This design was run with a modified .lib file in place of the original IHP SG13G2 PDK's. Gate delays, capacitances and power were changed (see the excerpt below), so these are not the results of the original IHP SG13G2. The PDK's .lef, .gds and wire RC files are unchanged.

`config.mk`:
```
export PLATFORM = ihp-sg13g2
export DESIGN_NAME = perm_engine_flat
export DESIGN_NICKNAME = d
export VERILOG_FILES = /design/src/rtl/perm_pkg.sv /design/src/rtl/perm_if.sv /design/src/rtl/perm_regfile.sv /design/src/rtl/perm_engine.sv /design/src/flat_wrapper.sv
export SDC_FILE = /design/constraint.sdc
export NUM_CORES = 1
export LEC_CHECK = 0
export ABC_AREA = 1
export CAP_MARGIN = 20
export CORE_MARGIN = 20
export CORE_UTILIZATION = 25
export CTS_CLUSTER_DIAMETER = 100
export DETAILED_ROUTE_END_ITERATION = 16
export DONT_BUFFER_PORTS = 1
export HOLD_SLACK_MARGIN = 0.1
export LIB_FILES = /design/modified/sg13g2_stdcell_typ_1p20V_25C.lib
export PLACE_DENSITY = 0.41
export SLEW_MARGIN = 20
export SYNTH_ARGS = -nofsm -noshare
export SYNTH_HDL_FRONTEND = slang
export SYNTH_SLANG_ARGS = --single-unit
```
`constraint.sdc`:
```
create_clock -name clk -period 4.3 [get_ports clk]
set_input_delay 0.86 -clock clk [delete_from_list [all_inputs] [get_ports clk]]
set_output_delay 0.86 -clock clk [all_outputs]
set_load 0.05 [all_outputs]
```
`src/rtl/perm_pkg.sv`:
```
// ============================================================================
// Module : perm_pkg
// Brief  : Shared constants, FSM state type and descending-pattern helper
//          for the permutation engine.
// Rev    : 1.0
// ============================================================================
`default_nettype none

package perm_pkg;

  localparam int N     = 8;
  localparam int IDX_W = 3;
  localparam int CNT_W = 16;

  typedef enum logic [2:0] {
    ST_IDLE       = 3'd0,
    ST_FIND_PIVOT = 3'd1,
    ST_FIND_SUCC  = 3'd2,
    ST_SWAP       = 3'd3,
    ST_REVERSE    = 3'd4,
    ST_WRAP       = 3'd5,
    ST_VALID      = 3'd6
  } perm_state_t;

  // Symbol expected at position k of the fully descending permutation of n symbols.
  function automatic int desc_elem(input int n, input int k);
    return n - 1 - k;
  endfunction

endpackage

`default_nettype wire

```
`src/rtl/perm_if.sv`:
```
// ============================================================================
// Module : perm_if
// Brief  : Step/read handshake between the controller (master) and the
//          permutation engine (slave).
// Rev    : 1.0
// ============================================================================
`default_nettype none

interface perm_if #(
  parameter int IDX_W = perm_pkg::IDX_W
) ();

  logic             step;
  logic [IDX_W-1:0] W;
  logic [IDX_W-1:0] perm_val;
  logic             permute_valid;
  logic             busy;
  logic             last;

  modport master (
    output step,
    output W,
    input  perm_val,
    input  permute_valid,
    input  busy,
    input  last
  );

  modport slave (
    input  step,
    input  W,
    output perm_val,
    output permute_valid,
    output busy,
    output last
  );

endinterface

`default_nettype wire

```
`src/rtl/perm_regfile.sv`:
```
// ============================================================================
// Module : perm_regfile
// Brief  : N x IDX_W permutation storage: one read port, two compare ports,
//          a two-address swap write and a synchronous identity load.
// Rev    : 1.0
// ============================================================================
`default_nettype none

module perm_regfile
  import perm_pkg::*;
#(
  parameter int N     = perm_pkg::N,
  parameter int IDX_W = perm_pkg::IDX_W
) (
  input  wire logic             clk,
  input  wire logic             rst,
  input  wire logic             i_load_id,
  input  wire logic             i_swap_en,
  input  wire logic [IDX_W-1:0] i_swap_a,
  input  wire logic [IDX_W-1:0] i_swap_b,
  input  wire logic [IDX_W-1:0] i_rd_addr,
  output logic      [IDX_W-1:0] o_rd_data,
  input  wire logic [IDX_W-1:0] i_cmp_a_addr,
  output logic      [IDX_W-1:0] o_cmp_a_data,
  input  wire logic [IDX_W-1:0] i_cmp_b_addr,
  output logic      [IDX_W-1:0] o_cmp_b_data,
  output logic                  o_is_desc
);

  logic [IDX_W-1:0] r_perm [N];
  logic [N-1:0]     w_desc;

  always_ff @(posedge clk) begin
    for (int k = 0; k < N; k++) begin
      if (rst || i_load_id) begin
        r_perm[k] <= IDX_W'(k);
      end else if (i_swap_en && (i_swap_a == IDX_W'(k))) begin
        r_perm[k] <= r_perm[i_swap_b];
      end else if (i_swap_en && (i_swap_b == IDX_W'(k))) begin
        r_perm[k] <= r_perm[i_swap_a];
      end
    end
  end

  for (genvar k = 0; k < N; k++) begin : g_desc
    assign w_desc[k] = (r_perm[k] == IDX_W'(desc_elem(N, k)));
  end

  assign o_rd_data    = r_perm[i_rd_addr];
  assign o_cmp_a_data = r_perm[i_cmp_a_addr];
  assign o_cmp_b_data = r_perm[i_cmp_b_addr];
  assign o_is_desc    = &w_desc;

endmodule

`default_nettype wire

```
`src/rtl/perm_engine.sv`:
```
// ============================================================================
// Module : perm_engine
// Brief  : Steps the held permutation to its lexicographic successor on
//          request. Optional build macro: PERM_CNT_EN (16-bit perm_cnt).
// Rev    : 1.0
// ============================================================================
`default_nettype none

module perm_engine
  import perm_pkg::*;
#(
  parameter int N     = perm_pkg::N,
  parameter int IDX_W = perm_pkg::IDX_W
) (
  input  wire logic             clk,
  input  wire logic             rst,
`ifdef PERM_CNT_EN
  output logic [CNT_W-1:0]      perm_cnt,
`endif
  perm_if.slave                 bus
);

  localparam logic [IDX_W-1:0] c_TOP   = IDX_W'(N - 1);
  localparam logic [IDX_W-1:0] c_START = IDX_W'(N - 2);

  perm_state_t      r_state, w_state_nxt;
  logic [IDX_W-1:0] r_i, r_j, r_pivot, r_lo, r_hi;
  logic [IDX_W-1:0] w_i_nxt, w_j_nxt, w_pivot_nxt, w_lo_nxt, w_hi_nxt;
  logic [IDX_W-1:0] w_cmp_a_addr, w_cmp_b_addr, w_cmp_a, w_cmp_b;
  logic [IDX_W-1:0] w_swap_a, w_swap_b;
  logic             w_swap_en, w_load_id, w_is_desc;
  logic             r_last;

  perm_regfile #(
    .N     (N),
    .IDX_W (IDX_W)
  ) u_regfile (
    .clk          (clk),
    .rst          (rst),
    .i_load_id    (w_load_id),
    .i_swap_en    (w_swap_en),
    .i_swap_a     (w_swap_a),
    .i_swap_b     (w_swap_b),
    .i_rd_addr    (bus.W),
    .o_rd_data    (bus.perm_val),
    .i_cmp_a_addr (w_cmp_a_addr),
    .o_cmp_a_data (w_cmp_a),
    .i_cmp_b_addr (w_cmp_b_addr),
    .o_cmp_b_data (w_cmp_b),
    .o_is_desc    (w_is_desc)
  );

  always_comb begin
    w_state_nxt  = r_state;
    w_i_nxt      = r_i;
    w_j_nxt      = r_j;
    w_pivot_nxt  = r_pivot;
    w_lo_nxt     = r_lo;
    w_hi_nxt     = r_hi;
    w_cmp_a_addr = r_i;
    w_cmp_b_addr = r_i + 1'b1;
    w_swap_en    = 1'b0;
    w_swap_a     = r_lo;
    w_swap_b     = r_hi;
    w_load_id    = 1'b0;

    case (r_state)
      ST_IDLE: begin
        if (bus.step) begin
          w_state_nxt = ST_FIND_PIVOT;
          w_i_nxt     = c_START;
        end
      end
      ST_FIND_PIVOT: begin
        if (w_cmp_a < w_cmp_b) begin
          w_pivot_nxt = r_i;
          w_j_nxt     = c_TOP;
          w_state_nxt = ST_FIND_SUCC;
        end else if (r_i == '0) begin
          w_state_nxt = ST_WRAP;
        end else begin
          w_i_nxt = r_i - 1'b1;
        end
      end
      ST_FIND_SUCC: begin
        // Scanning down from the top guarantees the smallest larger successor.
        w_cmp_a_addr = r_j;
        w_cmp_b_addr = r_pivot;
        if (w_cmp_a > w_cmp_b) begin
          w_state_nxt = ST_SWAP;
        end else begin
          w_j_nxt = r_j - 1'b1;
        end
      end
      ST_SWAP: begin
        w_swap_en   = 1'b1;
        w_swap_a    = r_pivot;
        w_swap_b    = r_j;
        w_lo_nxt    = r_pivot + 1'b1;
        w_hi_nxt    = c_TOP;
        w_state_nxt = ST_REVERSE;
      end
      ST_REVERSE: begin
        if (r_lo < r_hi) begin
          w_swap_en = 1'b1;
          w_lo_nxt  = r_lo + 1'b1;
          w_hi_nxt  = r_hi - 1'b1;
        end else begin
          w_state_nxt = ST_VALID;
        end
      end
      ST_WRAP: begin
        w_load_id   = 1'b1;
        w_state_nxt = ST_VALID;
      end
      ST_VALID: begin
        w_state_nxt = ST_IDLE;
      end
      default: begin
        w_state_nxt = ST_IDLE;
      end
    endcase
  end

  always_ff @(posedge clk) begin
    if (rst) begin
      r_state <= ST_IDLE;
      r_i     <= '0;
      r_j     <= '0;
      r_pivot <= '0;
      r_lo    <= '0;
      r_hi    <= '0;
      r_last  <= 1'b0;
    end else begin
      r_state <= w_state_nxt;
      r_i     <= w_i_nxt;
      r_j     <= w_j_nxt;
      r_pivot <= w_pivot_nxt;
      r_lo    <= w_lo_nxt;
      r_hi    <= w_hi_nxt;
      if (r_state == ST_VALID) begin
        r_last <= w_is_desc;
      end
    end
  end

  assign bus.busy          = (r_state != ST_IDLE);
  assign bus.permute_valid = (r_state == ST_VALID);
  assign bus.last          = r_last;

`ifdef PERM_CNT_EN
  logic [CNT_W-1:0] r_perm_cnt;
  logic             r_after_wrap;

  // The cycle before VALID tells whether this step wrapped back to identity.
  always_ff @(posedge clk) begin
    if (rst) begin
      r_perm_cnt   <= '0;
      r_after_wrap <= 1'b0;
    end else begin
      r_after_wrap <= (r_state == ST_WRAP);
      if (r_state == ST_VALID) begin
        r_perm_cnt <= r_after_wrap ? '0 : r_perm_cnt + 1'b1;
      end
    end
  end

  assign perm_cnt = r_perm_cnt;
`endif

endmodule

`default_nettype wire
```
`src/flat_wrapper.sv`:
```
// flat-port wrapper written by rule: the top's interface ports become plain ports
module perm_engine_flat import perm_pkg::*;
#(
  parameter int N     = perm_pkg::N,
  parameter int IDX_W = perm_pkg::IDX_W
)
  (clk, rst, bus_step, bus_W, bus_perm_val, bus_permute_valid, bus_busy, bus_last);
  perm_if #(.IDX_W(IDX_W)) bus_i ();
  input  wire logic clk;
  input  wire logic rst;
  input wire logic [$bits(bus_i.step)-1:0] bus_step;
  input wire logic [$bits(bus_i.W)-1:0] bus_W;
  output wire logic [$bits(bus_i.perm_val)-1:0] bus_perm_val;
  output wire logic [$bits(bus_i.permute_valid)-1:0] bus_permute_valid;
  output wire logic [$bits(bus_i.busy)-1:0] bus_busy;
  output wire logic [$bits(bus_i.last)-1:0] bus_last;
  assign bus_i.step = bus_step;
  assign bus_i.W = bus_W;
  assign bus_perm_val = bus_i.perm_val;
  assign bus_permute_valid = bus_i.permute_valid;
  assign bus_busy = bus_i.busy;
  assign bus_last = bus_i.last;
  perm_engine #(.N(N), .IDX_W(IDX_W)) u_core (.clk(clk), .rst(rst), .bus(bus_i));
endmodule
```
`ihp-sg13g2_excerpts/config.mk`:
```
# From ihp-sg13g2/config.mk (excerpt)
# A value set with ?= is a default, which the design's own settings replace.
export DONT_USE_CELLS += \
sg13g2_lgcp_1 \
sg13g2_sighold \
sg13g2_slgcp_1 \
sg13g2_dfrbp_2
export IO_PLACER_V ?= Metal2
export IO_PLACER_H ?= Metal3
export MIN_ROUTING_LAYER    ?= Metal2
export MAX_ROUTING_LAYER    ?= Metal5
```
`ihp-sg13g2_excerpts/tech.lef`:
```
# From ihp-sg13g2/lef/sg13g2_tech.lef (excerpt)
LAYER Metal2
  TYPE ROUTING ;
  DIRECTION VERTICAL ;
  PITCH 0.48 ;
  WIDTH 0.20 ;
END Metal2
LAYER Metal3
  TYPE ROUTING ;
  DIRECTION HORIZONTAL ;
  PITCH 0.42 ;
  WIDTH 0.20 ;
END Metal3
LAYER Metal4
  TYPE ROUTING ;
  DIRECTION VERTICAL ;
  PITCH 0.48 ;
  WIDTH 0.20 ;
END Metal4
LAYER Metal5
  TYPE ROUTING ;
  DIRECTION HORIZONTAL ;
  PITCH 0.42 ;
  WIDTH 0.20 ;
END Metal5
# From ihp-sg13g2/lef/sg13g2_stdcell.lef (excerpt)
SITE CoreSite
  CLASS CORE ;
  SIZE 0.48 BY 3.78 ;
END CoreSite
```
`ihp-sg13g2_excerpts/setRC.tcl`:
```
# From ihp-sg13g2/setRC.tcl (excerpt)
# Resistance in kohm and capacitance in pF, per um of wire. Final timing uses extracted values instead.
set_layer_rc -layer Metal2 -resistance 2.53519E-03 -capacitance 1.69121E-04
set_layer_rc -layer Metal3 -resistance 1.54329E-03 -capacitance 1.82832E-04
set_layer_rc -layer Metal4 -resistance 6.31424E-04 -capacitance 1.66454E-04
set_layer_rc -layer Metal5 -resistance 6.84051E-04 -capacitance 8.57431E-05
set_wire_rc -signal -resistance 2.07259E-03 -capacitance 1.73072E-04
set_wire_rc -clock -resistance 2.48603E-03 -capacitance 1.44812E-04
```
`ihp-sg13g2_excerpts/modified/cells.lib`:
```
/* Modified .lib (not the original IHP SG13G2 values) */
/* An excerpt, not the whole library; the values are the modified ones that the flow read. It holds,
   for a selection of cell families, the type with the most total area after synthesis of the first
   run. Some cells of the worst setup path after layout of the first run are included. Delay tables
   are given for some arcs of that path, cut to the rows and columns near its slews and loads. Where
   several tables fit an arc's edges, the slowest sets its delay; tables that set no delay on this
   path are left out. The other tables are samples, cut to their first index points. Everything else
   is left out. */
/* /design/modified/sg13g2_stdcell_typ_1p20V_25C.lib (modified) */
library (sg13g2_stdcell_typ_1p20V_25C) {
  delay_model : table_lookup;
  capacitive_load_unit (1,pf);
  leakage_power_unit : "1pW";
  time_unit : "1ns";
  voltage_unit : "1V";
  input_threshold_pct_fall : 50;
  input_threshold_pct_rise : 50;
  nom_voltage : 1.2;
  output_threshold_pct_fall : 50;
  output_threshold_pct_rise : 50;
  slew_lower_threshold_pct_fall : 20;
  slew_lower_threshold_pct_rise : 20;
  slew_upper_threshold_pct_fall : 80;
  slew_upper_threshold_pct_rise : 80;
  power_lut_template (POWER_7x7ds1) {
    variable_1 : input_transition_time;
    variable_2 : total_output_net_capacitance;
  }
  lu_table_template (TIMING_DELAY_7x7ds1) {
    variable_1 : input_net_transition;
    variable_2 : total_output_net_capacitance;
  }
  power_lut_template (passive_POWER_7x1ds1) {
    variable_1 : input_transition_time;
  }
  cell (sg13g2_a21oi_1) {
    area : 9.072;
    cell_leakage_power : 78.9891;
    pin (Y) {
      direction : "output";
      function : "!((A1*A2)+B1)";
      timing () {
        related_pin : "A1";
        timing_sense : negative_unate;
        timing_type : combinational;
        cell_fall (TIMING_DELAY_7x7ds1) {
          index_1 ("0.0186, 0.0966");
          index_2 ("0.001, 0.0234, 0.039");
          values ( \
            "0.0422513, 0.143676, 0.212184", \
            "0.0734369, 0.188627, 0.257753" \
          );
        }
      }
      internal_power () {
        related_pin : "B1";
        rise_power (POWER_7x7ds1) {
          index_1 ("0.0186, 0.0966, 0.174");
          index_2 ("0.001, 0.0234, 0.039");
          values ( \
            "0.00271188, 0.00325296, 0.00320304", \
            "0.00264, 0.00295201, 0.00301009", \
            "0.00282622, 0.00285944, 0.0029314" \
          );
        }
      }
    }
    pin (A1) {
      direction : "input";
      capacitance : 0.00274267;
    }
    pin (A2) {
      direction : "input";
      capacitance : 0.00277504;
    }
    pin (B1) {
      direction : "input";
      capacitance : 0.00261924;
    }
  }
  cell (sg13g2_a22oi_1) {
    area : 10.8486;
    pin (Y) {
      direction : "output";
      function : "!((A1*A2)+(B1*B2))";
      timing () {
        related_pin : "A1";
        timing_sense : negative_unate;
        timing_type : combinational;
        when : "(A2 * B1)";
        cell_rise (TIMING_DELAY_7x7ds1) {
          index_1 ("0.0186, 0.0966, 0.174");
          index_2 ("0.039, 0.0648, 0.108");
          values ( \
            "0.295043, 0.454386, 0.720435", \
            "0.331079, 0.490634, 0.757617", \
            "0.36161, 0.521464, 0.788612" \
          );
        }
      }
    }
    pin (A1) {
      direction : "input";
      capacitance : 0.00282429;
    }
    pin (A2) {
      direction : "input";
      capacitance : 0.00281708;
    }
    pin (B1) {
      direction : "input";
      capacitance : 0.00276446;
    }
    pin (B2) {
      direction : "input";
      capacitance : 0.002744;
    }
  }
  cell (sg13g2_and3_1) {
    area : 12.7008;
    cell_leakage_power : 104.13;
    pin (X) {
      direction : "output";
      function : "(A*B*C)";
      timing () {
        related_pin : "A";
        timing_sense : positive_unate;
        timing_type : combinational;
        cell_rise (TIMING_DELAY_7x7ds1) {
          index_1 ("0.0186, 0.0966");
          index_2 ("0.001, 0.0234, 0.039");
          values ( \
            "0.109678, 0.20192, 0.255555", \
            "0.148474, 0.241338, 0.295324" \
          );
        }
      }
    }
    pin (A) {
      direction : "input";
      capacitance : 0.00197786;
    }
    pin (B) {
      direction : "input";
      capacitance : 0.00196124;
    }
    pin (C) {
      direction : "input";
      capacitance : 0.00196753;
    }
  }
  cell (sg13g2_buf_1) {
    area : 7.2576;
    cell_leakage_power : 107.007;
    pin (X) {
      direction : "output";
      function : "A";
      timing () {
        related_pin : "A";
        timing_sense : positive_unate;
        timing_type : combinational;
        cell_fall (TIMING_DELAY_7x7ds1) {
          index_1 ("0.0186, 0.0966, 0.174");
          index_2 ("0.001, 0.0234, 0.039");
          values ( \
            "0.0458475, 0.0938652, 0.124213", \
            "0.0743687, 0.123658, 0.154064", \
            "0.0917163, 0.142214, 0.172714" \
          );
        }
      }
    }
    pin (A) {
      direction : "input";
      capacitance : 0.00190125;
    }
  }
  cell (sg13g2_dfrbpq_1) {
    area : 48.9888;
    cell_leakage_power : 306.31;
    pin (Q) {
      direction : "output";
      function : "IQ";
      timing () {
        related_pin : "CLK";
        timing_sense : non_unate;
        timing_type : rising_edge;
        cell_rise (TIMING_DELAY_7x7ds1) {
          index_1 ("0.0186, 0.0966, 0.174");
          index_2 ("0.001, 0.0234, 0.039");
          values ( \
            "0.148496, 0.210478, 0.251628", \
            "0.184189, 0.246717, 0.287977", \
            "0.208574, 0.270987, 0.312237" \
          );
        }
      }
    }
    pin (CLK) {
      direction : "input";
      capacitance : 0.00229883;
      internal_power () {
        rise_power (passive_POWER_7x1ds1) {
          index_1 ("0.0186, 0.0966, 0.174");
          values ( \
            "0.0123724, 0.0119398, 0.0119693" \
          );
        }
      }
    }
    pin (D) {
      direction : "input";
      capacitance : 0.00117828;
    }
    pin (RESET_B) {
      direction : "input";
      capacitance : 0.00422193;
    }
    ff (IQ,IQN) {
      clear : "RESET_B'";
      clocked_on : "CLK";
      next_state : "D";
    }
  }
  cell (sg13g2_inv_1) {
    area : 5.4432;
    cell_leakage_power : 54.1828;
    pin (Y) {
      direction : "output";
      function : "!(A)";
      timing () {
        related_pin : "A";
        timing_sense : negative_unate;
        timing_type : combinational;
        cell_fall (TIMING_DELAY_7x7ds1) {
          index_1 ("0.0186, 0.0966");
          index_2 ("0.001, 0.0234, 0.039");
          values ( \
            "0.0192873, 0.0699838, 0.10341", \
            "0.0384937, 0.114314, 0.150818" \
          );
        }
      }
    }
    pin (A) {
      direction : "input";
      capacitance : 0.00272408;
    }
  }
  cell (sg13g2_nand2_1) {
    area : 7.2576;
    cell_leakage_power : 83.683;
    pin (Y) {
      direction : "output";
      function : "!(A*B)";
      timing () {
        related_pin : "A";
        timing_sense : negative_unate;
        timing_type : combinational;
        cell_rise (TIMING_DELAY_7x7ds1) {
          index_1 ("0.0186, 0.0966, 0.174");
          index_2 ("0.001, 0.0234");
          values ( \
            "0.0295334, 0.112918", \
            "0.0568173, 0.168367", \
            "0.0704331, 0.2123" \
          );
        }
      }
    }
    pin (A) {
      direction : "input";
      capacitance : 0.00305909;
    }
    pin (B) {
      direction : "input";
      capacitance : 0.00315681;
    }
  }
  cell (sg13g2_nor2_1) {
    area : 7.2576;
    cell_leakage_power : 52.2418;
    pin (Y) {
      direction : "output";
      function : "!(A+B)";
      timing () {
        related_pin : "A";
        timing_sense : negative_unate;
        timing_type : combinational;
        cell_rise (TIMING_DELAY_7x7ds1) {
          index_1 ("0.0186, 0.0966");
          index_2 ("0.001, 0.0234, 0.039");
          values ( \
            "0.0482401, 0.198855, 0.3021", \
            "0.0754522, 0.234646, 0.338239" \
          );
        }
      }
      internal_power () {
        related_pin : "B";
        rise_power (POWER_7x7ds1) {
          index_1 ("0.0186, 0.0966");
          index_2 ("0.001, 0.0234");
          values ( \
            "0.00178203, 0.00211535", \
            "0.00171549, 0.00191327" \
          );
        }
      }
    }
    pin (A) {
      direction : "input";
      capacitance : 0.00243254;
    }
    pin (B) {
      direction : "input";
      capacitance : 0.00233525;
    }
  }
  cell (sg13g2_o21ai_1) {
    area : 9.072;
    cell_leakage_power : 100.046;
    pin (Y) {
      direction : "output";
      function : "!((A1+A2)*B1)";
      timing () {
        related_pin : "A1";
        timing_sense : negative_unate;
        timing_type : combinational;
        cell_rise (TIMING_DELAY_7x7ds1) {
          index_1 ("0.0186, 0.0966, 0.174");
          index_2 ("0.001, 0.0234");
          values ( \
            "0.0835519, 0.279534", \
            "0.119185, 0.32004", \
            "0.142355, 0.354706" \
          );
        }
      }
    }
    pin (A1) {
      direction : "input";
      capacitance : 0.0030344;
    }
    pin (A2) {
      direction : "input";
      capacitance : 0.00300654;
    }
    pin (B1) {
      direction : "input";
      capacitance : 0.00288867;
    }
  }
  cell (sg13g2_tiehi) {
    area : 7.2576;
    cell_leakage_power : 38.3236;
    pin (L_HI) {
      direction : "output";
      function : "1";
    }
  }
  cell (sg13g2_xnor2_1) {
    area : 14.5152;
    cell_leakage_power : 214.244;
    pin (Y) {
      direction : "output";
      function : "!(A^B)";
      timing () {
        related_pin : "A";
        timing_sense : non_unate;
        timing_type : combinational;
        cell_rise (TIMING_DELAY_7x7ds1) {
          index_1 ("0.0186, 0.0966, 0.174");
          index_2 ("0.001, 0.0234, 0.039");
          values ( \
            "0.0462367, 0.158453, 0.234895", \
            "0.0696471, 0.185796, 0.262547", \
            "0.0841901, 0.209412, 0.286827" \
          );
        }
      }
    }
    pin (A) {
      direction : "input";
      capacitance : 0.00539692;
    }
    pin (B) {
      direction : "input";
      capacitance : 0.00488478;
    }
  }
}
```
(results with the modified .lib)
## Word-level counts from Yosys, hierarchy flattened

Memories as Yosys holds them, arrays and structs flattened.
Cells that the tools add are included.

| word-level totals | value |
|---|---|
| register bits | 19 |
| memory bits (writable) | 24 |
| input bits | 6 |
| output and inout bits | 6 |
| logic and storage cells | 199 |
| memories kept | 1 |

Memory list:

| memory | depth | width | read ports | clocked after memory_dff | wr ports | line | source |
|---|---|---|---|---|---|---|---|
| u_core.u_regfile.r_perm | 8 | 3 | 13 | 0 | 8 | perm_regfile.sv:30 | `logic [IDX_W-1:0] r_perm [N];` |

| cells by class | value |
|---|---|
| add/sub/neg operators | 6 |
| magnitude comparators | 3 |
| equality and inequality tests | 36 |
| muxes and demuxes | 98 |
| bitwise logic cells | 16 |
| reduce and logical (&&, ||, !) cells | 32 |

Operators with widths:

| kind | number |
|---|---|
| $mux 3 | 32 |
| $mux 1 | 60 |
| $eq 3x3->1 const B | 15 |
| $eq 3x2->1 const B | 8 |
| $pmux 3 s2 | 4 |
| $pmux 3 s6 | 1 |
| $logic_and 1x1->1 | 16 |
| $or 1x1->1 | 16 |
| $logic_not 3->1 | 5 |
| $eq 3x1->1 const B | 4 |
| $ne 2x2->1 const B | 5 |
| $add 3x1->3 const B | 3 |
| $sub 3x1->3 const B | 3 |
| $reduce_and 4->1 | 2 |
| $reduce_and 8->1 | 1 |
| $lt 3x3->1 | 2 |
| $ne 2x1->1 const B | 3 |
| $reduce_bool 2->1 | 3 |
| $reduce_and 2->1 | 2 |
| $gt 3x3->1 | 1 |
| $ne 3x1->1 const B | 1 |
| $reduce_and 3->1 | 1 |
| $reduce_bool 3->1 | 1 |
| $pmux 1 s2 | 1 |
| $logic_or 1x1->1 | 1 |

## Depth between registers and ports, before layout

Gate-level depths: netlist of the first run.

| logic depth | value |
|---|---|
| depth after elaboration | 9 |
| depth in mapped cells | 22 |
| mapped depth without buffers | 20 |

## Cells and area by module

From an unflattened synthesis of the first run, not the netlist that was laid out.

| unflattened totals | value |
|---|---|
| cells, all modules | 664 |
| area total of the unflattened synthesis | 7260.3 um2 |

By module, submodules not included:

| module | times used | cells an instance | area an instance (um2) | sequential area each (um2) |
|---|---|---|---|---|
| perm_regfile | 1 | 456 | 4689.3 | 1175.7 |
| perm_engine | 1 | 208 | 2571.0 | 930.8 |

## Worst setup path before layout of the first run

Ideal clock, no wire load.

| path | value |
|---|---|
| path kind | input -> output |
| start | input bus_W[2] |
| end | output bus_perm_val[2] |
| arrival | 1604 ps |
| data required time | 3440 ps |
| setup slack | 1836 ps |
| stages | 5 |
| buffers on the path | 2 |
| cell sequence | buf_1 -> buf_1 -> a21oi_1 -> o21ai_1 -> a22oi_1 |

| on the way | value |
|---|---|
| cells in the longest elaborated chain, start to end | 1 |

Ends and longest elaborated chain:

| element | line | source |
|---|---|---|
| from (decl) | flat_wrapper.sv:12 | `input wire logic [$bits(bus_i.W)-1:0] bus_W;` |
| $mem_v2 8x3 | -- |  |
| to (decl) | flat_wrapper.sv:13 | `output wire logic [$bits(bus_i.perm_val)-1:0] bus_perm_val;` |

No other way between the ends.

## Final worst setup path of the first run

| path | value |
|---|---|
| start | input bus_W[2] |
| end | output bus_perm_val[1] |

Same word-level chain as after synthesis.

## The excerpt's cells in the synthesized netlist of the first run

Instances and area:

| cell type | number | area of all instances (um2) |
|---|---|---|
| dfrbpq_1 | 43 | 2106.5 |
| nor2_1 | 122 | 885.4 |
| a21oi_1 | 82 | 743.9 |
| inv_1 | 113 | 615.1 |
| nand2_1 | 70 | 508.0 |
| a22oi_1 | 26 | 282.1 |
| o21ai_1 | 13 | 117.9 |
| buf_1 | 10 | 72.6 |
| xnor2_1 | 3 | 43.5 |
| and3_1 | 3 | 38.1 |
| tiehi | 1 | 7.3 |
| types not in the excerpt (19) | 154 | 1703.7 |
| all cells | 640 | 7124.2 |

## Slew, load and delay along the final worst setup path of the first run

Extracted parasitics: loads include the wires, and delays are computed at the effective capacitance, not at the whole load.

| launch | value |
|---|---|
| path kind | input -> output |
| arrival at the input port | 0.8600 ns |

Arcs:

| cell type | timing arc | edge in and out | input wire delay (ns) | slew at the input (ns) | output load (pF) | cell delay (ns) | output arrival (ns) |
|---|---|---|---|---|---|---|---|
| inv_1 | A to Y | rise to fall | 0.0013 | 0.0027 | 0.0128 | 0.0392 | 0.9006 |
| buf_1 | A to X | fall to fall | 0.0000 | 0.0395 | 0.0234 | 0.1017 | 1.0024 |
| a21oi_1 | A2 to Y | fall to rise | 0.0002 | 0.0686 | 0.0057 | 0.1086 | 1.1112 |
| a21oi_1 | A1 to Y | rise to fall | 0.0001 | 0.0838 | 0.0034 | 0.0807 | 1.1919 |
| a22oi_1 | A1 to Y | fall to rise | 0.0000 | 0.0546 | 0.0538 | 0.4021 | 1.5940 |

| end of the path | value |
|---|---|
| arrival | 1.5952 ns |
| data required time | 3.4400 ns |
| setup slack | 1.8448 ns |

(results with the modified .lib)
==> results of run 1 <==
==> worst max-delay path: cells and delay by family <==
family / cells / cell delay, ns
AOI/OAI and AO/OA: 3 / 0.59
buffers and inverters: 2 / 0.14
==> state kept, by name, indices dropped and copies added, names as in the netlist <==
name,count
u_core.r_pivot,3
u_core.r_i,3
u_core.u_regfile.r_perm,24
u_core.bus.last,1
u_core.r_j,3
u_core.r_lo,3
u_core.r_hi,3
u_core.r_state,3
==> final timing paths <==
check                                       from                                       to  cells past startpoint
setup / recovery                        bus_W[2]                          bus_perm_val[1]                      5
hold / removal       u_core.r_lo[1]$_SDFFE_PP0P_              u_core.r_lo[1]$_SDFFE_PP0P_                      2
setup reg to reg  u_core.r_state[0]$_SDFFE_PP0P_  u_core.u_regfile.r_perm[0][1]$_DFFE_PP_                     14
hold reg to reg      u_core.r_lo[1]$_SDFFE_PP0P_              u_core.r_lo[1]$_SDFFE_PP0P_                      2
==> layout make-up <==
cell class | instances | area share, %
multi-input cells | 461 | 55.07
flip-flops and latches | 43 | 27.78
inverters | 117 | 8.493
tie cells | 43 | 4.115
clock buffers | 14 | 3.397
repair buffers | 12 | 1.148
==> through the flow <==
step	cell area (um2)	util (%)
after global placement	7327	26.75
final	7584	27.69
after global routing	7584	27.69
after detailed placement	7327	26.75
after CTS	7584	27.69
after floorplan	7430	-
==> cell families after synthesis <==
family          Yosys count  synth area share [%]
buf+inv                 135                 11.72
flops                    43                 29.57
compound gates          145                 20.95
other cells               1                0.1019
xor+xnor                  6                 1.222
simple gates            310                 36.45
==> cells in the final DEF (no fill, tap or decap), types with 13 or more instances in the layout <==
cell             instances
sg13g2_nor2_1          122
sg13g2_inv_1           113
sg13g2_a21oi_1          82
sg13g2_nand2_1          70
sg13g2_dfrbpq_1         43
sg13g2_tiehi            43
sg13g2_nor3_1           28
sg13g2_a22oi_1          26
sg13g2_nor2_2           25
sg13g2_nor2b_1          18
sg13g2_a221oi_1         15
sg13g2_o21ai_1          13
==> power breakdown <==
| group | total [mW] | internal (mW) | switching (mW) |
|---|---|---|---|
| Clock | 0.291 | 0.190 | 0.101 |
| Combinational | 0.864 | 0.260 | 0.603 |
| Sequential | 0.738 | 0.689 | 0.0489 |
==> routing by layer <==
metal	global-route usage (%)	vias to the layer above	part of all wire (%)
Metal1	-	2167	-
Metal2	13.71	1879	50
Metal3	9.570	115	46
Metal4	0.05034	4	3.8
Metal5	0	-	0.13
==> impl_metrics.json, run 1 <==
{
  "worst_path_cell_with_the_longest_stage_delay": "sg13g2_a22oi_1",
  "gpl.final_weighted_congestion": 0.4600,
  "post_synth_top_area_cell": "sg13g2_dfrbpq_1",
  "grt_antenna_before_repair": 0,
  "cellPowerDensity_mw_per_mm2": 249.6,
  "minimum_setup_slack_among_reg_to_reg_paths_ns": 1.89,
  "grt_setup_unrepaired": "no",
  "cpMostUsedCell": "sg13g2_a21oi_1",
  "postCtsHoldBufs": 0,
  "synth_cells": 640,
  "placement_rows": 43,
  "final.min_clock_period_ns": 2.455,
  "cts.reportedPaths.clkPinSlew_ns": 0.02,
  "finalMaxSlewViolations": 0,
  "floorplan.core_area_mm2": 0.02738,
  "timing.critical_path.cells": "inv_1 -> buf_1 -> a21oi_1 -> a21oi_1 -> a22oi_1",
  "total_clock_sinks": 43,
  "grt_start_max_net_pins": 19,
  "first_pass_grt_wire_length_mm": 28.20,
  "drc": 0,
  "detail_route.wl_per_cell_um": 26.54,
  "detail-route-antenna-nets": 0,
  "final.setup_skew_ns": 0.003838,
  "post_synth_num_cell_types": 30,
  "leakagePower_nw": 825.7,
  "drt_first_iter_violations": 266,
  "max-cap-violations": 0,
  "yosys-top-cells-count": "122 x sg13g2_nor2_1, 113 x sg13g2_inv_1, 82 x sg13g2_a21oi_1",
  "area.sequential_mm2": 0.002107,
  "run_status": "finished clean",
  "max_fanout_violation_count": 0,
  "synthTopCellsByArea": "sg13g2_dfrbpq_1 30%, sg13g2_nor2_1 12%, sg13g2_a21oi_1 10%",
  "detail_route.vias_per_cell": 6.036,
  "ys_seq_elements": 43,
  "synth_most_common_cell": "sg13g2_nor2_1",
  "min-delay-path-class": "reg2reg",
  "clock_latency_ns": 0.15,
  "grt.total_usage_pct": 5.723,
  "multiInputGateArea_mm2": 0.004177,
  "dpl.hpwl_mm": 14.82,
  "timing.final.hold_violations": 0,
  "worstMarginPinSlew_ns": 1.098,
  "netlist.area_leader.share_pct": 29.57,
  "arrival_ns": 1.60,
  "post-cts-setup-buffer-count": 0,
  "ports": 12,
  "areaGrowthSynthToFinish_pct": 6.443,
  "die_w_um": 208.8,
  "required_time_at_the_endpoint_of_the_critical_path_ns": 3.44,
  "vdd_ir_drop_max_mv": 2.091,
  "port_buffers": 0,
  "aggregate_global_routing_overflow": 0,
  "instances_no_fill": 690,
  "netlist_area_mm2": 0.007125,
  "initial_utilization_pct": 26.02,
  "taps_inserted": 0,
  "postCtsResizedCells": 0,
  "root_buffer": "sg13g2_buf_8",
  "power.total_mw": 1.893,
  "critical_path_class": "in2out",
  "timing.final.crit_share_pct": 57.10,
  "cts_buffer_depth": 2,
  "ys_seq_area_share_pct": 29.57,
  "chipHeight_um": 208.8,
  "n_antenna_cell": 0,
  "tns_ns": 0,
  "synth_flop_cell": "sg13g2_dfrbpq_1",
  "first_global_vias": 4102,
  "filler_cell_count": 1986,
  "setup.worst_path.start_class": "primary input",
  "report.final.setup_viol": 0,
  "max_freq_ghz": 0.4073,
  "detailroute.wirelength.metal4_um": 687,
  "drt-total-wl_mm": 18.31,
  "cts-htree-levels": 3,
  "cts-buffers-inserted": 9,
  "ys_warn_count": 1,
  "critical_path_peak_fanout": 16,
  "max_stage_delay_ns": 0.40,
  "placed_cells": 676,
  "slew-limit-headroom_pct": 56.21,
  "fin_nets": 693,
  "metal3WireLength_mm": 8.466,
  "tritoncts": "done",
  "layout-drive-gt1-share_pct": 9.565,
  "num_vias": 4165,
  "metal2_length_mm": 9.133,
  "pre_cts_ws_ns": 1.832,
  "floorplan.die_area_mm2": 0.04361,
  "syn_area_cell_um2": 11.13,
  "finalWorstSetupSlack_ns": 1.845,
  "cp-end-kind": "output port",
  "hold_ws_ns": 0.3061,
  "first_pass_iters": 4
}
(Power assumes the default switching activity.)
==> inputs of run 2 (changes only) <==
ABC_AREA = 0   (was 1)
clock period = 2.6 ns   (was 4.3 ns; I/O delays follow)
(results with the modified .lib)
==> impl_metrics.json, run 2 <==
{
  "run_status": "finished clean",
  "postCtsResizedCells": 0,
  "critical_path_peak_fanout": 7,
  "first_global_vias": 3928,
  "root_buffer": "sg13g2_buf_8",
  "timing.final.crit_share_pct": 91.25,
  "syn_area_cell_um2": 14.85,
  "drt-total-wl_mm": 19.40,
  "instances_no_fill": 556,
  "max_stage_delay_ns": 0.42,
  "grt.total_usage_pct": 5.520,
  "synth_most_common_cell": "sg13g2_o21ai_1",
  "vdd_ir_drop_max_mv": 4.336,
  "arrival_ns": 2.39,
  "dpl.hpwl_mm": 15.56,
  "synth_cells": 522,
  "port_buffers": 0,
  "tritoncts": "done",
  "max_freq_ghz": 0.4215,
  "clock_latency_ns": 0.15,
  "layout-drive-gt1-share_pct": 6.835,
  "slew-limit-headroom_pct": 76.38,
  "cts-htree-levels": 3,
  "first_pass_grt_wire_length_mm": 28.98,
  "cts.reportedPaths.clkPinSlew_ns": 0.03,
  "detail_route.vias_per_cell": 7.101,
  "setup.worst_path.start_class": "flop",
  "post_synth_num_cell_types": 40,
  "report.final.setup_viol": 0,
  "timing.final.hold_violations": 0,
  "cpMostUsedCell": "sg13g2_a221oi_1",
  "num_vias": 3948,
  "placed_cells": 542,
  "post-cts-setup-buffer-count": 0,
  "detail-route-antenna-nets": 0,
  "worstMarginPinSlew_ns": 0.5923,
  "placement_rows": 45,
  "grt_setup_unrepaired": "no",
  "initial_utilization_pct": 25.93,
  "finalWorstSetupSlack_ns": 0.2276,
  "n_antenna_cell": 0,
  "leakagePower_nw": 927.8,
  "gpl.final_weighted_congestion": 0.4834,
  "worst-path-buf-inv": 3,
  "worst_path_cell_with_the_longest_stage_delay": "sg13g2_a221oi_1",
  "aggregate_global_routing_overflow": 0,
  "detail_route.wl_per_cell_um": 34.89,
  "timing.critical_path.cells": "buf_1 -> inv_1 -> buf_1 -> a221oi_1 -> nor2_1 -> o21ai_1 -> a221oi_1 -> nor3_1 -> nor4_2 -> o21ai_1 -> a221oi_1",
  "postCtsHoldBufs": 0,
  "critical-path-top-delay-family": "compound AO/OA/AOI/OAI gates",
  "max-cap-violations": 0,
  "floorplan.core_area_mm2": 0.02988,
  "yosys-top-cells-count": "51 x sg13g2_o21ai_1, 43 x sg13g2_dfrbpq_1, 43 x sg13g2_nor2_1",
  "first_pass_iters": 4,
  "largest_register_ff_count": 24,
  "layout.cells.most_common_list": "51 x sg13g2_o21ai_1, 43 x sg13g2_nor2_1, 43 x sg13g2_dfrbpq_1, 43 x sg13g2_tiehi, 40 x sg13g2_buf_1",
  "min-delay-path-class": "reg2reg",
  "taps_inserted": 0,
  "tns_ns": 0,
  "synth_flop_cell": "sg13g2_dfrbpq_1",
  "areaGrowthSynthToFinish_pct": 1.381,
  "ys_seq_area_share_pct": 27.19,
  "synthTopCellsByArea": "sg13g2_dfrbpq_1 27%, sg13g2_mux4_1 14%, sg13g2_o21ai_1 6.0%",
  "final.setup_skew_ns": 0.002799,
  "filler_cell_count": 2085,
  "floorplan.die_area_mm2": 0.04668,
  "die_w_um": 216.1,
  "power.total_mw": 2.865,
  "drt_first_iter_violations": 222,
  "post_synth_top_area_cell": "sg13g2_dfrbpq_1",
  "grt_start_max_net_pins": 18,
  "final.min_clock_period_ns": 2.372,
  "finalMaxSlewViolations": 0,
  "netlist_area_mm2": 0.007749,
  "grt_antenna_before_repair": 0,
  "ports": 12,
  "cellPowerDensity_mw_per_mm2": 364.7,
  "fin_nets": 559,
  "max_fanout_violation_count": 0,
  "cts_buffer_depth": 2,
  "finalInstanceArea_mm2": 0.007856,
  "netlist.area_leader.share_pct": 27.19,
  "placed_area_mm2": 0.007599,
  "critical_path_class": "reg2reg",
  "required_time_at_the_endpoint_of_the_critical_path_ns": 2.62,
  "cp-end-kind": "flop",
  "top_register": "u_core.u_regfile.r_perm",
  "cts-buffers-inserted": 9,
  "drc": 0,
  "chipHeight_um": 216.1,
  "total_clock_sinks": 43,
  "ys_seq_elements": 43,
  "pre_cts_ws_ns": 0.2726,
  "leading_cell_type_in_the_layout_fill_and_taps_excluded": "sg13g2_o21ai_1",
  "ys_warn_count": 1
}
## run 2: cell count changes after synthesis, moves of 12 or more
cell / delta
sg13g2_nor2_1: -79
sg13g2_a21oi_1: -46
sg13g2_o21ai_1: +38
sg13g2_nor2_2: -24
sg13g2_buf_1: +29
sg13g2_nand2_1: -34
sg13g2_mux4_1: +28
sg13g2_mux2_1: +22
sg13g2_nor3_1: -14
sg13g2_nor2b_1: -12
sg13g2_inv_1: -75
## run 2: path summary, 6_finish.rpt
check / start / endpoint / slack (ns) / cells after the start
setup / recovery: u_core.r_state[2]$_SDFFE_PP0P_ / u_core.r_i[1]$_SDFFE_PP0P_ / 0.23 / 11
hold / removal: u_core.r_j[2]$_SDFFE_PP0P_ / u_core.r_j[2]$_SDFFE_PP0P_ / 0.32 / 2
setup reg to reg: u_core.r_state[2]$_SDFFE_PP0P_ / u_core.r_i[1]$_SDFFE_PP0P_ / 0.23 / 11
hold reg to reg: u_core.r_j[2]$_SDFFE_PP0P_ / u_core.r_j[2]$_SDFFE_PP0P_ / 0.32 / 2
## run 2: cell families (layout without fill, tap and decap cells)
| group | after synthesis | after routing | synth area share, % |
|---|---|---|---|
| AND/OR/NAND/NOR | 187 | 187 | 22.29 |
| AO/OA/AOI/OAI | 130 | 130 | 17.04 |
| buffers and inverters | 102 | 94 | 12.50 |
| multiplexers | 54 | 54 | 19.95 |
| flip-flops | 43 | 43 | 27.19 |
| XOR/XNOR | 5 | 5 | 0.9366 |
| other | 1 | 43 | 0.09366 |
## run 2: layer usage
metal	track usage, %	routed length, um	vias to the layer above
Metal1	-	-	1941
Metal2	13.54	9662	1882
Metal3	9.028	9017	121
Metal4	0	689	4
Metal5	0	28	-
## run 2: worst register-to-register path, stage by stage (launching register included)
cell,delay (ns)
sg13g2_dfrbpq_1,0.18
sg13g2_buf_1,0.12
sg13g2_inv_1,0.13
sg13g2_buf_1,0.17
sg13g2_a221oi_1,0.13
sg13g2_nor2_1,0.10
sg13g2_o21ai_1,0.07
sg13g2_a221oi_1,0.42
sg13g2_nor3_1,0.20
sg13g2_nor4_2,0.35
sg13g2_o21ai_1,0.19
sg13g2_a221oi_1,0.17
## run 2: through the flow
| step | utilization, % | hold WS, ns |
|---|---|---|
| global placement | 25.43 | 0.3170 |
| detailed placement | 25.43 | 0.3181 |
| floorplan | - | 0.2945 |
| CTS | 26.29 | 0.3270 |
| global route | 26.29 | 0.3530 |
| finish | 26.29 | 0.3218 |
## run 2: layout make-up
class / count / area, um2 / share of cell area [%]
Multi-Input combinational cell: 376 / 4667 / 59.40
Clock buffer: 14 / 257.6 / 3.279
Timing Repair Buffer: 41 / 299.4 / 3.811
Inverter: 39 / 214.1 / 2.725
Tie cell: 43 / 312.1 / 3.972
Sequential cell: 43 / 2107 / 26.81
## run 2: report_power, final
group | switching, mW | internal [mW]
clock | 0.173 | 0.315
sequential | 0.0795 | 1.10
combinational | 0.730 | 0.467
==> inputs of run 3 (changes only) <==
CORE_UTILIZATION = 40   (was 25)
PLACE_DENSITY = 0.58   (was 0.41)
(results with the modified .lib)
==> impl_metrics.json, run 3 (same netlist as run 2, synthesis figures left out) <==
{
  "num_vias": 3967,
  "global_route.peak_usage_layer": "Metal2",
  "slew-limit-headroom_pct": 76.39,
  "dpl.hpwl_mm": 13.66,
  "max-cap-violations": 0,
  "filler_cell_count": 1184,
  "arrival_ns": 2.30,
  "detail_route.wl_per_cell_um": 31.70,
  "grt.total_usage_pct": 7.654,
  "gpl.final_weighted_congestion": 0.5160,
  "post-cts-setup-buffer-count": 0,
  "min-delay-start": "u_core.r_j[2]$_SDFFE_PP0P_",
  "grt_start_max_net_pins": 18,
  "first_pass_iters": 4,
  "grt_util_metal4_pct": 0.4986,
  "first_pass_grt_wire_length_mm": 27.33,
  "pwr-share-seq_pct": 41.4,
  "multiInputGateArea_mm2": 0.004667,
  "final.min_clock_period_ns": 2.301,
  "hold_path_cell_cnt": 2,
  "worst_r2r_endpoint": "u_core.r_i[2]$_SDFFE_PP0P_",
  "total_clock_sinks": 43,
  "netSwitchingFraction_pct": 33.72,
  "chipHeight_um": 179.2,
  "area.sequential_mm2": 0.002107,
  "gr-usage-metal2_pct": 18.46,
  "floorplan.die_area_mm2": 0.03211,
  "tns_ns": 0,
  "postCtsHoldBufs": 0,
  "cellPowerDensity_mw_per_mm2": 363.9,
  "timing.reg2reg.worst_path_depth": 11,
  "drt-total-wl_mm": 17.53,
  "root_buffer": "sg13g2_buf_8",
  "timing.final.hold_violations": 0,
  "port_buffers": 0,
  "grt_setup_unrepaired": "no",
  "setup.worst_path.start_class": "flop",
  "detail-route-antenna-nets": 0,
  "final.setup_skew_ns": 0.003634,
  "floorplan.core_area_mm2": 0.01888,
  "layout-drive-gt1-share_pct": 6.691,
  "placement_rows": 36,
  "largest_register_ff_count": 24,
  "ports": 12,
  "min-delay-path-class": "reg2reg",
  "areaGrowthSynthToFinish_pct": 1.077,
  "timing.final.crit_share_pct": 88.50,
  "leading_cell_type_in_the_layout_fill_and_taps_excluded": "sg13g2_o21ai_1",
  "drc": 0,
  "drt_first_iter_violations": 243,
  "grt_antenna_before_repair": 0,
  "cts.reportedPaths.clkPinSlew_ns": 0.03,
  "n_antenna_cell": 0,
  "postCtsResizedCells": 0,
  "taps_inserted": 0,
  "report.final.setup_viol": 0,
  "clock_latency_ns": 0.14,
  "first_global_vias": 3909,
  "leakagePower_nw": 479.6,
  "top_register": "u_core.u_regfile.r_perm",
  "critical_path_peak_fanout": 8,
  "regToRegStartpoint": "u_core.r_state[2]$_SDFFE_PP0P_",
  "minimum_setup_slack_among_reg_to_reg_paths_ns": 0.30,
  "groute.layer.metal3.usage_pct": 12.38,
  "min_to": "u_core.r_j[2]$_SDFFE_PP0P_",
  "power.share.clock_pct": 17.1,
  "layout.cells.most_common_list": "51 x sg13g2_o21ai_1, 43 x sg13g2_nor2_1, 43 x sg13g2_dfrbpq_1, 43 x sg13g2_tiehi",
  "die_w_um": 179.2,
  "run_status": "finished clean",
  "vdd_ir_drop_max_mv": 6.767,
  "cts-buffers-inserted": 9,
  "placed_cells": 537,
  "instances_no_fill": 553,
  "critical_path_class": "reg2reg",
  "tritoncts": "done",
  "cts-htree-levels": 3,
  "cp-end-kind": "flop",
  "fin_nets": 556,
  "aggregate_global_routing_overflow": 0,
  "max_freq_ghz": 0.4346,
  "max_fanout_violation_count": 0,
  "comb_power_share_pct": 41.5,
  "initial_utilization_pct": 41.05,
  "finalMaxSlewViolations": 0,
  "worstMarginPinSlew_ns": 0.5921,
  "detail_route.vias_per_cell": 7.174,
  "power_report.internal_total_mw": 1.889,
  "cts_buffer_depth": 2,
  "required_time_at_the_endpoint_of_the_critical_path_ns": 2.60,
  "p_sw_uw": 961.0
}
run 3: changes by cell type in the layout (fill, tap and decap cells not counted), sizes merged:
cell	before	now
buf	55	52
run 3: critical path: stages, from the launching register on:
cell	delay [ns]
sg13g2_dfrbpq_1	0.19
sg13g2_buf_1	0.16
sg13g2_inv_1	0.14
sg13g2_buf_1	0.15
sg13g2_a22oi_1	0.22
sg13g2_or2_1	0.20
sg13g2_mux4_1	0.19
sg13g2_mux2_1	0.24
sg13g2_nor3_2	0.17
sg13g2_or4_1	0.20
sg13g2_nand2_2	0.12
sg13g2_a221oi_1	0.17
run 3: cell type report:
| class | count | area share [%] |
|---|---|---|
| inverters | 39 | 2.733 |
| flip-flops and latches | 43 | 26.89 |
| tie cells | 43 | 3.984 |
| multi-input cells | 376 | 59.58 |
| repair buffers | 38 | 3.521 |
| clock buffers | 14 | 3.289 |
run 3: through the flow:
step	hold WS (ns)	utilization (%)	instance area (um2)	setup WS, ns	power (mW)
after floorplan	0.2945	-	8054	0.5923	2.203
after global placement	0.2636	40.05	7561	0.3177	2.321
after detailed placement	0.2678	40.05	7561	0.2527	2.336
after CTS	0.2764	41.42	7818	0.2413	2.831
after global routing	0.3010	41.49	7833	0.08496	3.009
final	0.2714	41.49	7833	0.2989	2.850
run 3: power groups by stage:
stage | Sequential (mW) | Combinational, mW | Clock (mW)
5_1_grt | 1.19 | 1.29 | 0.526
3_3_place_gp | 1.19 | 1.13 | 0
3_5_place_dp | 1.19 | 1.15 | 0
6_report | 1.18 | 1.18 | 0.486
2_1_floorplan | 1.13 | 1.07 | 0
4_1_cts | 1.18 | 1.15 | 0.500
run 3: worst max-delay path by stage:
| stage | start | endpoint | slack [ns] | cells after the start |
|---|---|---|---|---|
| 6_report | u_core.r_state[2]$_SDFFE_PP0P_ | u_core.r_i[2]$_SDFFE_PP0P_ | 0.30 | 11 |
| 5_1_grt | u_core.r_state[2]$_SDFFE_PP0P_ | u_core.r_i[0]$_SDFFE_PP0P_ | 0.08 | 11 |
| 4_1_cts | u_core.r_state[1]$_SDFFE_PP0P_ | u_core.r_i[1]$_SDFFE_PP0P_ | 0.24 | 10 |
| 3_5_place_dp | u_core.r_state[1]$_SDFFE_PP0P_ | u_core.r_i[1]$_SDFFE_PP0P_ | 0.25 | 10 |
| 3_3_place_gp | u_core.r_state[2]$_SDFFE_PP0P_ | u_core.r_i[1]$_SDFFE_PP0P_ | 0.32 | 11 |
| 2_1_floorplan | bus_W[0] | bus_perm_val[1] | 0.59 | 3 |
run 3: routing by layer:
metal	share of wire [%]	routed length, um
Metal4	6.7	1169
Metal3	46	8063
Metal5	0.22	39
Metal2	47	8259
